<file path="config.mk">
export PLATFORM = ihp-sg13g2
export DESIGN_NAME = nand_lane_fifo
export DESIGN_NICKNAME = d
export VERILOG_FILES = /design/src/rtl/nand_lane_fifo.sv
export SDC_FILE = /design/constraint.sdc
export NUM_CORES = 1
export LEC_CHECK = 0
export ABC_CLOCK_PERIOD_IN_PS = 2940
export BUFFER_PORTS_ARGS = -buffer_cell sg13g2_buf_2
export CAP_MARGIN = 5
export CORE_ASPECT_RATIO = 0.8
export CORE_MARGIN = 30
export CORE_UTILIZATION = 39
export CTS_BUF_LIST = sg13g2_buf_4
export DETAILED_ROUTE_END_ITERATION = 16
export GPL_TIMING_DRIVEN = 0
export PLACE_DENSITY = 0.58
export SETUP_SLACK_MARGIN = 0.2
export SLEW_MARGIN = 20
export SYNTH_ARGS = -nofsm -noshare
export SYNTH_HDL_FRONTEND = slang
export SYNTH_SLANG_ARGS = --single-unit
</file>
<file path="constraint.sdc">
create_clock -name clk -period 2.94 [get_ports clk]
set_input_delay 0.588 -clock clk [delete_from_list [all_inputs] [get_ports clk]]
set_output_delay 0.588 -clock clk [all_outputs]
set_load 0.005 [all_outputs]
</file>
<file path="src/rtl/nand_lane_fifo.sv">
// nand_lane_fifo: bitwise NAND/AND/NOR/OR reduction of LANES x WIDTH words into a DEPTH-entry valid/ready FIFO.
// Optional define NAND_LANE_FIFO_PARITY_EN stores an even-parity bit per entry and presents it on out_parity.
module nand_lane_fifo #(
    parameter int LANES = 4,
    parameter int WIDTH = 6,
    parameter int DEPTH = 4
) (
    input  logic                       clk,
    input  logic                       rst_n,
    input  logic                       in_valid,
    output logic                       in_ready,
    input  logic [LANES*WIDTH-1:0]     in_data,
    input  logic [1:0]                 in_mode,
    output logic                       out_valid,
    input  logic                       out_ready,
    output logic [WIDTH-1:0]           out_data,
`ifdef NAND_LANE_FIFO_PARITY_EN
    output logic                       out_parity,
`endif
    output logic [$clog2(DEPTH+1)-1:0] count
);
    localparam int AW = $clog2(DEPTH);
    localparam int PW = AW + 1;
    localparam int CW = $clog2(DEPTH + 1);
`ifdef NAND_LANE_FIFO_PARITY_EN
    localparam int EW = WIDTH + 1;
`else
    localparam int EW = WIDTH;
`endif
    // Full when the pointers differ only in the wrap bit.
    localparam logic [PW-1:0] FULL_XOR = PW'(DEPTH);

    localparam logic [1:0] MODE_NAND = 2'b00;
    localparam logic [1:0] MODE_AND  = 2'b01;
    localparam logic [1:0] MODE_NOR  = 2'b10;

    logic [EW-1:0]    mem_q [DEPTH];
    logic [EW-1:0]    mem_d [DEPTH];
    logic [PW-1:0]    wr_ptr_q, wr_ptr_d;
    logic [PW-1:0]    rd_ptr_q, rd_ptr_d;
    logic [CW-1:0]    count_q, count_d;
    logic             in_ready_q, in_ready_d;
    logic [WIDTH-1:0] and_red, or_red, result;
    logic [EW-1:0]    entry;
    logic             push, pop, empty;

    always_comb begin
        and_red = '1;
        or_red  = '0;
        for (int k = 0; k < LANES; k++) begin
            and_red = and_red & in_data[k*WIDTH +: WIDTH];
            or_red  = or_red | in_data[k*WIDTH +: WIDTH];
        end
        case (in_mode)
            MODE_NAND: result = ~and_red;
            MODE_AND:  result = and_red;
            MODE_NOR:  result = ~or_red;
            default:   result = or_red;
        endcase
`ifdef NAND_LANE_FIFO_PARITY_EN
        entry = {^result, result};
`else
        entry = result;
`endif
    end

    assign empty = (wr_ptr_q == rd_ptr_q);
    assign push  = in_valid && in_ready_q;
    assign pop   = !empty && out_ready;

    always_comb begin
        mem_d    = mem_q;
        wr_ptr_d = wr_ptr_q;
        rd_ptr_d = rd_ptr_q;
        count_d  = count_q;
        if (push) begin
            mem_d[wr_ptr_q[AW-1:0]] = entry;
            wr_ptr_d = wr_ptr_q + PW'(1);
        end
        if (pop) begin
            rd_ptr_d = rd_ptr_q + PW'(1);
        end
        case ({push, pop})
            2'b10:   count_d = count_q + CW'(1);
            2'b01:   count_d = count_q - CW'(1);
            default: count_d = count_q;
        endcase
        // Registered ready: derived from next-state pointers, so no path from out_ready.
        in_ready_d = ((wr_ptr_d ^ rd_ptr_d) != FULL_XOR);
    end

    always_ff @(posedge clk or negedge rst_n) begin
        if (!rst_n) begin
            mem_q      <= '{default: '0};
            wr_ptr_q   <= '0;
            rd_ptr_q   <= '0;
            count_q    <= '0;
            in_ready_q <= 1'b1;
        end else begin
            mem_q      <= mem_d;
            wr_ptr_q   <= wr_ptr_d;
            rd_ptr_q   <= rd_ptr_d;
            count_q    <= count_d;
            in_ready_q <= in_ready_d;
        end
    end

    assign in_ready  = in_ready_q;
    assign out_valid = !empty;
    assign out_data  = mem_q[rd_ptr_q[AW-1:0]][WIDTH-1:0];
    assign count     = count_q;
`ifdef NAND_LANE_FIFO_PARITY_EN
    assign out_parity = mem_q[rd_ptr_q[AW-1:0]][WIDTH];
`endif

endmodule

</file>
==> flow_summary.json, run 1 <==
{
  "ioPinCount": 41,
  "clockBufferDepth": 2,
  "n_antenna_cell": 0,
  "hold_class": "register to register",
  "setup_ws_ns": 1.08,
  "antenna_found_initial": 0,
  "dpl.hpwl_um": 5290,
  "taps": 0,
  "clkSinkCount": 34,
  "die_area_um2": 23400,
  "ir_drop_mv": 3.87,
  "crit_top_cell": "buf_2",
  "fanout_violations": 0,
  "fin_setup_tns_ns": 0,
  "vias": 1400,
  "metal3WireLength_um": 2640,
  "path_buf_inv": 3,
  "totalWireLength_um": 6500,
  "grt_start_max_net_pins": 9,
  "grt_pass1_wl_um": 9920,
  "grt_pass1_vias": 1532,
  "worstSetupPathType": "register to primary output",
  "routed-wl-metal4_um": 26,
  "synth-simple-area-share_pct": 18.6,
  "setup_viol": 0,
  "gr-total-overflow": 0,
  "end_kind": "primary output",
  "rows": 21,
  "period_needed_ns": 1.86,
  "final_nets": 274,
  "numCtsBuffers": 9,
  "area_growth_pct": 18.3,
  "die_h_um": 143,
  "layout_common_cells": "43 x buf_2, 34 x dfrbpq_1, 30 x o21ai_1",
  "path_max_fanout": 8,
  "max-slew-margin-rel_pct": 87.6,
  "drcViolationCount": 0,
  "power_density_nw_per_um2": 483,
  "grt_setup_unrepaired": "false",
  "core_um2": 8190,
  "gp_congestion": 0.461,
  "finalHoldViolCount": 0,
  "fillers": 485,
  "fmax_mhz": 537,
  "highest_layer": "Metal4",
  "power.leakage_nw": 287,
  "final_design_area_no_fill_um2": 3960,
  "syn_area_um2": 3340,
  "io_buffers": 39,
  "clkLatencyLatePin_ns": 0.22,
  "cts_tree": "done",
  "start_util_pct": 40.8,
  "postCtsResizedCells": 0,
  "wl_metal2_um": 3840,
  "clk_pin_slew_ns": 0.04,
  "synth_compound_area_share_pct": 9.28,
  "drv_slew": 0,
  "synth_comb_area_leader": "simple AND/OR/NAND/NOR gates",
  "final_common_cell": "buf_2",
  "routedWlPerCell_um": 26.2,
  "multi_input_area_um2": 1500,
  "synth_seq_cells": 34,
  "seq_area_um2": 1670,
  "synthXorXnorAreaFrac_pct": 8.68,
  "drt_first_pass_iters": 6,
  "placed_cell_area_um2": 3790,
  "die_x_um": 164,
  "worstPathCellList": "buf_2 -> buf_1 -> mux4_1 -> buf_2",
  "worst_pin_slew_ns": 0.312,
  "clock_skew_ns": 0.00527,
  "grtUsageTotal_pct": 3.99,
  "cp-start-kind": "register",
  "synthDistinctLibCells": 25,
  "ant_nets": 0,
  "synth_cells": 181,
  "worstPathRequired_ns": 2.35,
  "pre_cts_slack_ns": 1.08,
  "syn_avg_cell_area_um2": 18.5,
  "ctsHoldBuffers": 0,
  "vias_per_cell": 5.65,
  "outcome": "finished, final reports clean",
  "yosys-mux-area-fraction_pct": 8.46,
  "crit_slowest_cell": "mux4_1",
  "cap_violations": 0,
  "layout-drive-gt1-share_pct": 22.6,
  "yosysSeqAreaShare_pct": 49.8,
  "root_buffer": "buf_4",
  "synthesis.nets": 211,
  "critical-path-top-delay-family": "buffers and inverters",
  "drt_iter0_markers": 32,
  "synth_warnings": 1,
  "post-cts-setup-buffer-count": 0,
  "htreeDepth": 3,
  "period_share_pct": 63.4,
  "slowest_delay_ns": 0.31,
  "arrival_ns": 1.28
}
==> cell families after synthesis <==
logic type | after synthesis
buffers and inverters | 12
AOI/OAI and AO/OA | 33
and+or+nand+nor | 73
muxes | 9
xor gates and xnor gates | 20
DFF | 34
==> where the power goes <==
group          internal (mW)  switching (mW)
Combinational          0.377           0.286
Sequential             0.930          0.0857
Clock                  0.118           0.111
Total                   1.42           0.484
==> metal layers <==
metal | track usage, % | vias up
Metal1 | - | 791
Metal3 | 6.06 | 6
Metal5 | 0 | -
Metal4 | 0 | 0
Metal2 | 10.4 | 603
==> final cells by class <==
class	count	share of cell area [%]
flip-flops and latches	34	42.1
multi-input cells	135	38.0
repair buffers	52	11.3
plain buffers	10	4.13
clock buffers	9	3.30
clock inverters	6	0.826
inverters	2	0.275
==> final timing paths <==
check | depth (start not counted) | to | start | slack (ns)
min | 1 | count[2] | count[2] | 0.28
max | 4 | out_data[4] | rd_ptr_q[0] | 1.08
min in group asynchronous | 2 | mem_q[21] | rst_n | 0.74
max reg2reg | 7 | count[2] | rd_ptr_q[1] | 1.55
max in group asynchronous | 4 | mem_q[0] | rst_n | 1.61
min reg2reg | 1 | count[2] | count[2] | 0.28
==> stage by stage <==
| step | power, mW | util [%] | hold WS [ns] | cells |
|---|---|---|---|---|
| 2_1_floorplan | 1.48 | - | 0.262 | 181 |
| 3_3_place_gp | 1.67 | 45.1 | 0.270 | 220 |
| 3_5_place_dp | 1.70 | 46.3 | 0.276 | 233 |
| 4_1_cts | 1.93 | 48.3 | 0.289 | 248 |
| 5_1_grt | 2.02 | 48.3 | 0.299 | 248 |
| 6_report | 1.91 | 48.3 | 0.281 | 248 |
==> sequential cells by signal (all words and copies together) (netlist names) <==
name / count
wr_ptr_q: 3
count: 3
rd_ptr_q: 3
mem_q: 24
in_ready: 1
==> cells in the mapped netlist <==
| cell | count | area, µm² |
|---|---|---|
| a21oi_1 | 1 | 9.07 |
| a221oi_1 | 2 | 29.0 |
| and2_1 | 1 | 9.07 |
| and3_1 | 2 | 25.4 |
| buf_1 | 3 | 21.8 |
| buf_16 | 2 | 90.7 |
| buf_2 | 4 | 36.3 |
| buf_4 | 1 | 14.5 |
| dfrbpq_1 | 34 | 1670 |
| inv_1 | 2 | 10.9 |
| mux2_1 | 3 | 54.4 |
| mux4_1 | 6 | 229 |
| nand2_1 | 29 | 210 |
| nand2_2 | 1 | 10.9 |
| nand2b_1 | 9 | 81.6 |
| nand3_1 | 7 | 63.5 |
| nand3b_1 | 1 | 12.7 |
| nand4_1 | 1 | 10.9 |
| nor2_1 | 2 | 14.5 |
| nor2b_1 | 9 | 81.6 |
| nor3_1 | 9 | 81.6 |
| o21ai_1 | 30 | 272 |
| or2_1 | 2 | 18.1 |
| xnor2_1 | 17 | 247 |
| xor2_1 | 3 | 43.5 |
Power figures use the tool's default switching activity.
==> inputs of run 2 (changes only) <==
Settings changed: ABC_CLOCK_PERIOD_IN_PS 2940 to 1850.
Clock period 2.94 ns to 1.85 ns, I/O delays scaled along.
==> flow_summary.json, run 2 (same netlist as run 1, synthesis figures left out) <==
{
  "path_max_fanout": 8,
  "power.leakage_nw": 287,
  "setup_ws_ns": 0.323,
  "cp-start-kind": "register",
  "p_comb_share_pct": 34.9,
  "fmax_mhz": 655,
  "power.share.sequential_pct": 53.1,
  "n_antenna_cell": 0,
  "ant_nets": 0,
  "worstPathRequired_ns": 1.48,
  "placed_cell_area_um2": 3790,
  "final_common_cell": "buf_2",
  "routedWlPerCell_um": 26.3,
  "die_h_um": 143,
  "fanout_violations": 0,
  "vias_per_cell": 5.65,
  "period_share_pct": 82.6,
  "drt_first_pass_iters": 6,
  "top_register": "mem_q",
  "worst_pin_slew_ns": 0.245,
  "grt_start_max_net_pins": 9,
  "power_density_nw_per_um2": 768,
  "p_int_mw": 2.27,
  "grt_setup_unrepaired": "false",
  "grtUsageTotal_pct": 3.99,
  "drt_iter0_markers": 35,
  "grt_pass1_wl_um": 9920,
  "gr-total-overflow": 0,
  "grt_pass1_vias": 1532,
  "drv_slew": 0,
  "drcViolationCount": 0,
  "layout_common_cells": "45 x buf_2, 34 x dfrbpq_1, 30 x o21ai_1",
  "fillers": 484,
  "rows": 21,
  "largest_register_ffs": 24,
  "worstHoldStart": "count[2]",
  "hold_class": "register to register",
  "holdPathStages": 1,
  "worstRegToRegCells": 8,
  "outcome": "finished, final reports clean",
  "fin_setup_tns_ns": 0,
  "setup_viol": 0,
  "post-cts-setup-buffer-count": 0,
  "switching_share_pct": 25.4,
  "dpl.hpwl_um": 5290,
  "io_buffers": 39,
  "htreeDepth": 3,
  "clkLatencyLatePin_ns": 0.22,
  "start_util_pct": 40.8,
  "taps": 0,
  "root_buffer": "buf_4",
  "clkSinkCount": 34,
  "ioPinCount": 41,
  "power_switching_mw": 0.772,
  "end_kind": "primary output",
  "multi_input_area_um2": 1500,
  "final_nets": 274,
  "clock_skew_ns": 0.00489,
  "layout-drive-gt1-share_pct": 23.4,
  "final_design_area_no_fill_um2": 3960,
  "gp_congestion": 0.461,
  "max-slew-margin-rel_pct": 90.2,
  "cap_violations": 0,
  "clockBufferDepth": 2,
  "r2r_end": "mem_q[16]",
  "arrival_ns": 1.16,
  "worstSetupPathType": "register to primary output",
  "clk_pin_slew_ns": 0.04,
  "numCtsBuffers": 9,
  "min_to": "count[2]",
  "die_area_um2": 23400,
  "antenna_found_initial": 0,
  "totalWireLength_um": 6510,
  "period_needed_ns": 1.53,
  "core_um2": 8190,
  "finalHoldViolCount": 0,
  "ir_drop_mv": 6.13,
  "pre_cts_slack_ns": 0.209,
  "area_growth_pct": 18.4,
  "cts_tree": "done",
  "seq_area_um2": 1670,
  "die_x_um": 164,
  "reg2reg_slack_ns": 0.49,
  "vias": 1400,
  "reg2reg_from": "in_ready",
  "clock_power_share_pct": 12.0
}
## run 2: repair_timing
| action | 4_1_cts | 5_1_grt |
|---|---|---|
| endpoints found under the setup margin | 3 | 1 |
| hold buffers | 0 | 0 |
| gates resized for setup | 1 | 1 |
## run 2: worst max-delay path by stage
| stage | startpoint | end | cells past startpoint |
|---|---|---|---|
| after CTS | rd_ptr_q[1] | out_valid | 5 |
| after floorplan | in_valid | mem_q[16] | 6 |
| final | rd_ptr_q[0] | out_data[4] | 4 |
| after detailed placement | in_valid | mem_q[14] | 9 |
| after global placement | in_valid | mem_q[9] | 8 |
| after global routing | rd_ptr_q[0] | out_data[4] | 4 |
## run 2: power by group through the flow
stage | logic, mW | clock network, mW | registers (mW)
after floorplan | 0.752 | 0 | 1.59
after global placement | 1.04 | 0 | 1.63
after detailed placement | 1.08 | 0 | 1.63
after CTS | 1.08 | 0.375 | 1.62
after global routing | 1.18 | 0.403 | 1.64
final | 1.06 | 0.366 | 1.61
## run 2: critical path, stage by stage, from the launching register on
cell and delay (ns):
dfrbpq_1 0.22, buf_2 0.15, buf_2 0.20, mux4_1 0.28, buf_2 0.09
## run 2: per-layer routing
metal / wire [µm] / vias up / track usage (%)
Metal4: 26 / 0 / 0
Metal5: 0 / - / 0
Metal1: - / 790 / -
Metal3: 2650 / 6 / 6.06
Metal2: 3840 / 604 / 10.4
## run 2: layout make-up
type                            instances  share of cell area (%)
Multi-Input combinational cell        135                    38.0
Inverter                                2                   0.275
Clock inverter                          6                   0.825
Clock buffer                            9                    3.30
Buffer                                 10                    4.12
Timing Repair Buffer                   52                    11.4
Sequential cell                        34                    42.1
## run 2: per-stage QoR
step | cells | utilization (%) | hold slack, ns | total power [mW]
detailed placement | 233 | 46.3 | 0.276 | 2.71
global route | 248 | 48.3 | 0.299 | 3.22
floorplan | 181 | - | 0.262 | 2.35
CTS | 248 | 48.3 | 0.289 | 3.07
finish | 248 | 48.3 | 0.281 | 3.04
global placement | 220 | 45.1 | 0.270 | 2.66
==> inputs of run 3 (changes only) <==
Settings changed: ABC_CLOCK_PERIOD_IN_PS 1850 to 1450.
Clock period 1.85 ns to 1.45 ns, I/O delays scaled along.
==> flow_summary.json, run 3 (same netlist as run 1, synthesis figures left out) <==
{
  "outcome": "finished, final reports clean",
  "drt_iter0_markers": 41,
  "period_needed_ns": 1.20,
  "end_kind": "primary output",
  "hold_slack_ns": 0.281,
  "grt_setup_unrepaired": "true",
  "ioPinCount": 41,
  "die_h_um": 143,
  "setup_ws_ns": 0.255,
  "fillers": 465,
  "root_buffer": "buf_4",
  "routed-wl-metal4_um": 15,
  "hold_class": "register to register",
  "gp_congestion": 0.461,
  "clock_power_share_pct": 11.3,
  "rows": 21,
  "cp-start-kind": "register",
  "clkSinkCount": 34,
  "holdPathStages": 1,
  "start_util_pct": 40.8,
  "p_total_mw": 4.13,
  "grt_pass1_vias": 1539,
  "drcViolationCount": 0,
  "worstSetupPathType": "register to primary output",
  "n_antenna_cell": 0,
  "antenna_found_initial": 0,
  "drv_slew": 0,
  "period_share_pct": 82.4,
  "ir_drop_mv": 7.83,
  "vias_per_cell": 5.66,
  "totalWireLength_um": 6760,
  "power_switching_mw": 1.05,
  "worstPathRequired_ns": 1.16,
  "clockBufferDepth": 2,
  "switching_share_pct": 25.4,
  "placed_cell_area_um2": 3790,
  "die_area_um2": 23400,
  "grt_pass1_wl_um": 10100,
  "fanout_violations": 0,
  "ant_nets": 0,
  "die_x_um": 164,
  "grt_start_max_net_pins": 9,
  "reg2reg_slack_ns": 0.28,
  "io_buffers": 39,
  "core_um2": 8190,
  "path_max_fanout": 5,
  "metal3WireLength_um": 2660,
  "taps": 0,
  "power.share.sequential_pct": 50.1,
  "htreeDepth": 3,
  "clkLatencyLatePin_ns": 0.22,
  "final_nets": 284,
  "clock_skew_ns": 0.00576,
  "cts_tree": "done",
  "fmax_mhz": 837,
  "reg2reg_from": "in_ready",
  "arrival_ns": 0.91,
  "setup_viol": 0,
  "ctsHoldBuffers": 0,
  "final_common_cell": "buf_2",
  "dpl.hpwl_um": 5290,
  "stdcell_count": 258,
  "worst_pin_slew_ns": 0.241,
  "p_int_mw": 3.08,
  "wl_metal2_um": 4090,
  "finalHoldViolCount": 0,
  "largest_register_ffs": 24,
  "top_register": "mem_q",
  "max-slew-margin-rel_pct": 90.4,
  "worstHoldStart": "count[2]",
  "layout_common_cells": "45 x buf_2, 32 x dfrbpq_1, 30 x o21ai_1",
  "cap_violations": 0,
  "placed_cells": 233,
  "pre_cts_slack_ns": -0.111,
  "min_to": "count[2]",
  "grtUsageTotal_pct": 4.06,
  "worstRegToRegCells": 8,
  "clk_pin_slew_ns": 0.04,
  "gr-total-overflow": 0,
  "p_comb_share_pct": 38.6,
  "area_growth_pct": 24.3,
  "r2r_end": "mem_q[16]",
  "power.leakage_nw": 281,
  "numCtsBuffers": 9,
  "drt_first_pass_iters": 4,
  "layout-drive-gt1-share_pct": 25.6,
  "power_density_nw_per_um2": 994,
  "final_design_area_no_fill_um2": 4150,
  "routedWlPerCell_um": 26.2,
  "vias": 1461
}
[run 3: changes by cell type in the layout (fill, tap and decap cells not counted)]
cell,delta
buf_1,+5
buf_8,+2
buf_4,+1
buf_16,+2
dfrbpq_1,-2
nand2_2,+1
nand2_1,-1
dfrbpq_2,+2
[run 3: worst max path at each step]
| stage | start | to | slack, ns |
|---|---|---|---|
| finish | rd_ptr_q[1] | out_valid | 0.25 |
| global placement | in_valid | mem_q[9] | 0.18 |
| global route | wr_ptr_q[0] | out_valid | 0.18 |
| detailed placement | in_valid | mem_q[14] | -0.11 |
| CTS | rd_ptr_q[0] | out_data[4] | 0.20 |
| floorplan | in_valid | mem_q[16] | 0.38 |
[run 3: critical path, cell delays in order, from the launching register on]
cell      delay [ns]
dfrbpq_2        0.20
buf_16          0.08
buf_16          0.07
xor2_1          0.11
nand3b_1        0.13
buf_2           0.11
[run 3: stage by stage]
| step | utilization, % | setup TNS [ns] |
|---|---|---|
| 2_1_floorplan | - | 0 |
| 3_3_place_gp | 45.1 | 0 |
| 3_5_place_dp | 46.3 | -0.384 |
| 4_1_cts | 49.1 | 0 |
| 5_1_grt | 50.7 | 0 |
| 6_report | 50.7 | 0 |
[run 3: power by group through the flow]
stage	Sequential, mW	Combinational [mW]	Clock, mW
finish	2.07	1.59	0.468
global route	2.10	1.74	0.514
CTS	2.07	1.47	0.479
detailed placement	2.07	1.38	0
global placement	2.08	1.32	0
floorplan	2.03	0.960	0
[run 3: what timing repair did]
action | CTS | global route
hold endpoints to repair | 0 | 0
pin swaps | 1 | 1
gates resized for setup | 12 | 4
setup buffers | 2 | 8
setup endpoints to repair | 14 | 11
[run 3: metal layers]
layer / part of all wire (%) / GRT usage [%] / vias to the layer above
Metal1: - / - / 811
Metal2: 60 / 10.6 / 642
Metal3: 39 / 6.18 / 8
Metal4: 0.22 / 0 / 0
Metal5: 0 / 0 / -
[run 3: area by class of cell]
type | count | area (µm²) | share of cell area, %
buffer | 10 | 178 | 4.28
clock buffer | 9 | 131 | 3.14
clock inverter | 6 | 32.7 | 0.786
inverter | 2 | 10.9 | 0.262
multi-input combinational | 135 | 1510 | 36.3
sequential | 34 | 1670 | 40.2
timing repair buffer | 62 | 626 | 15.1
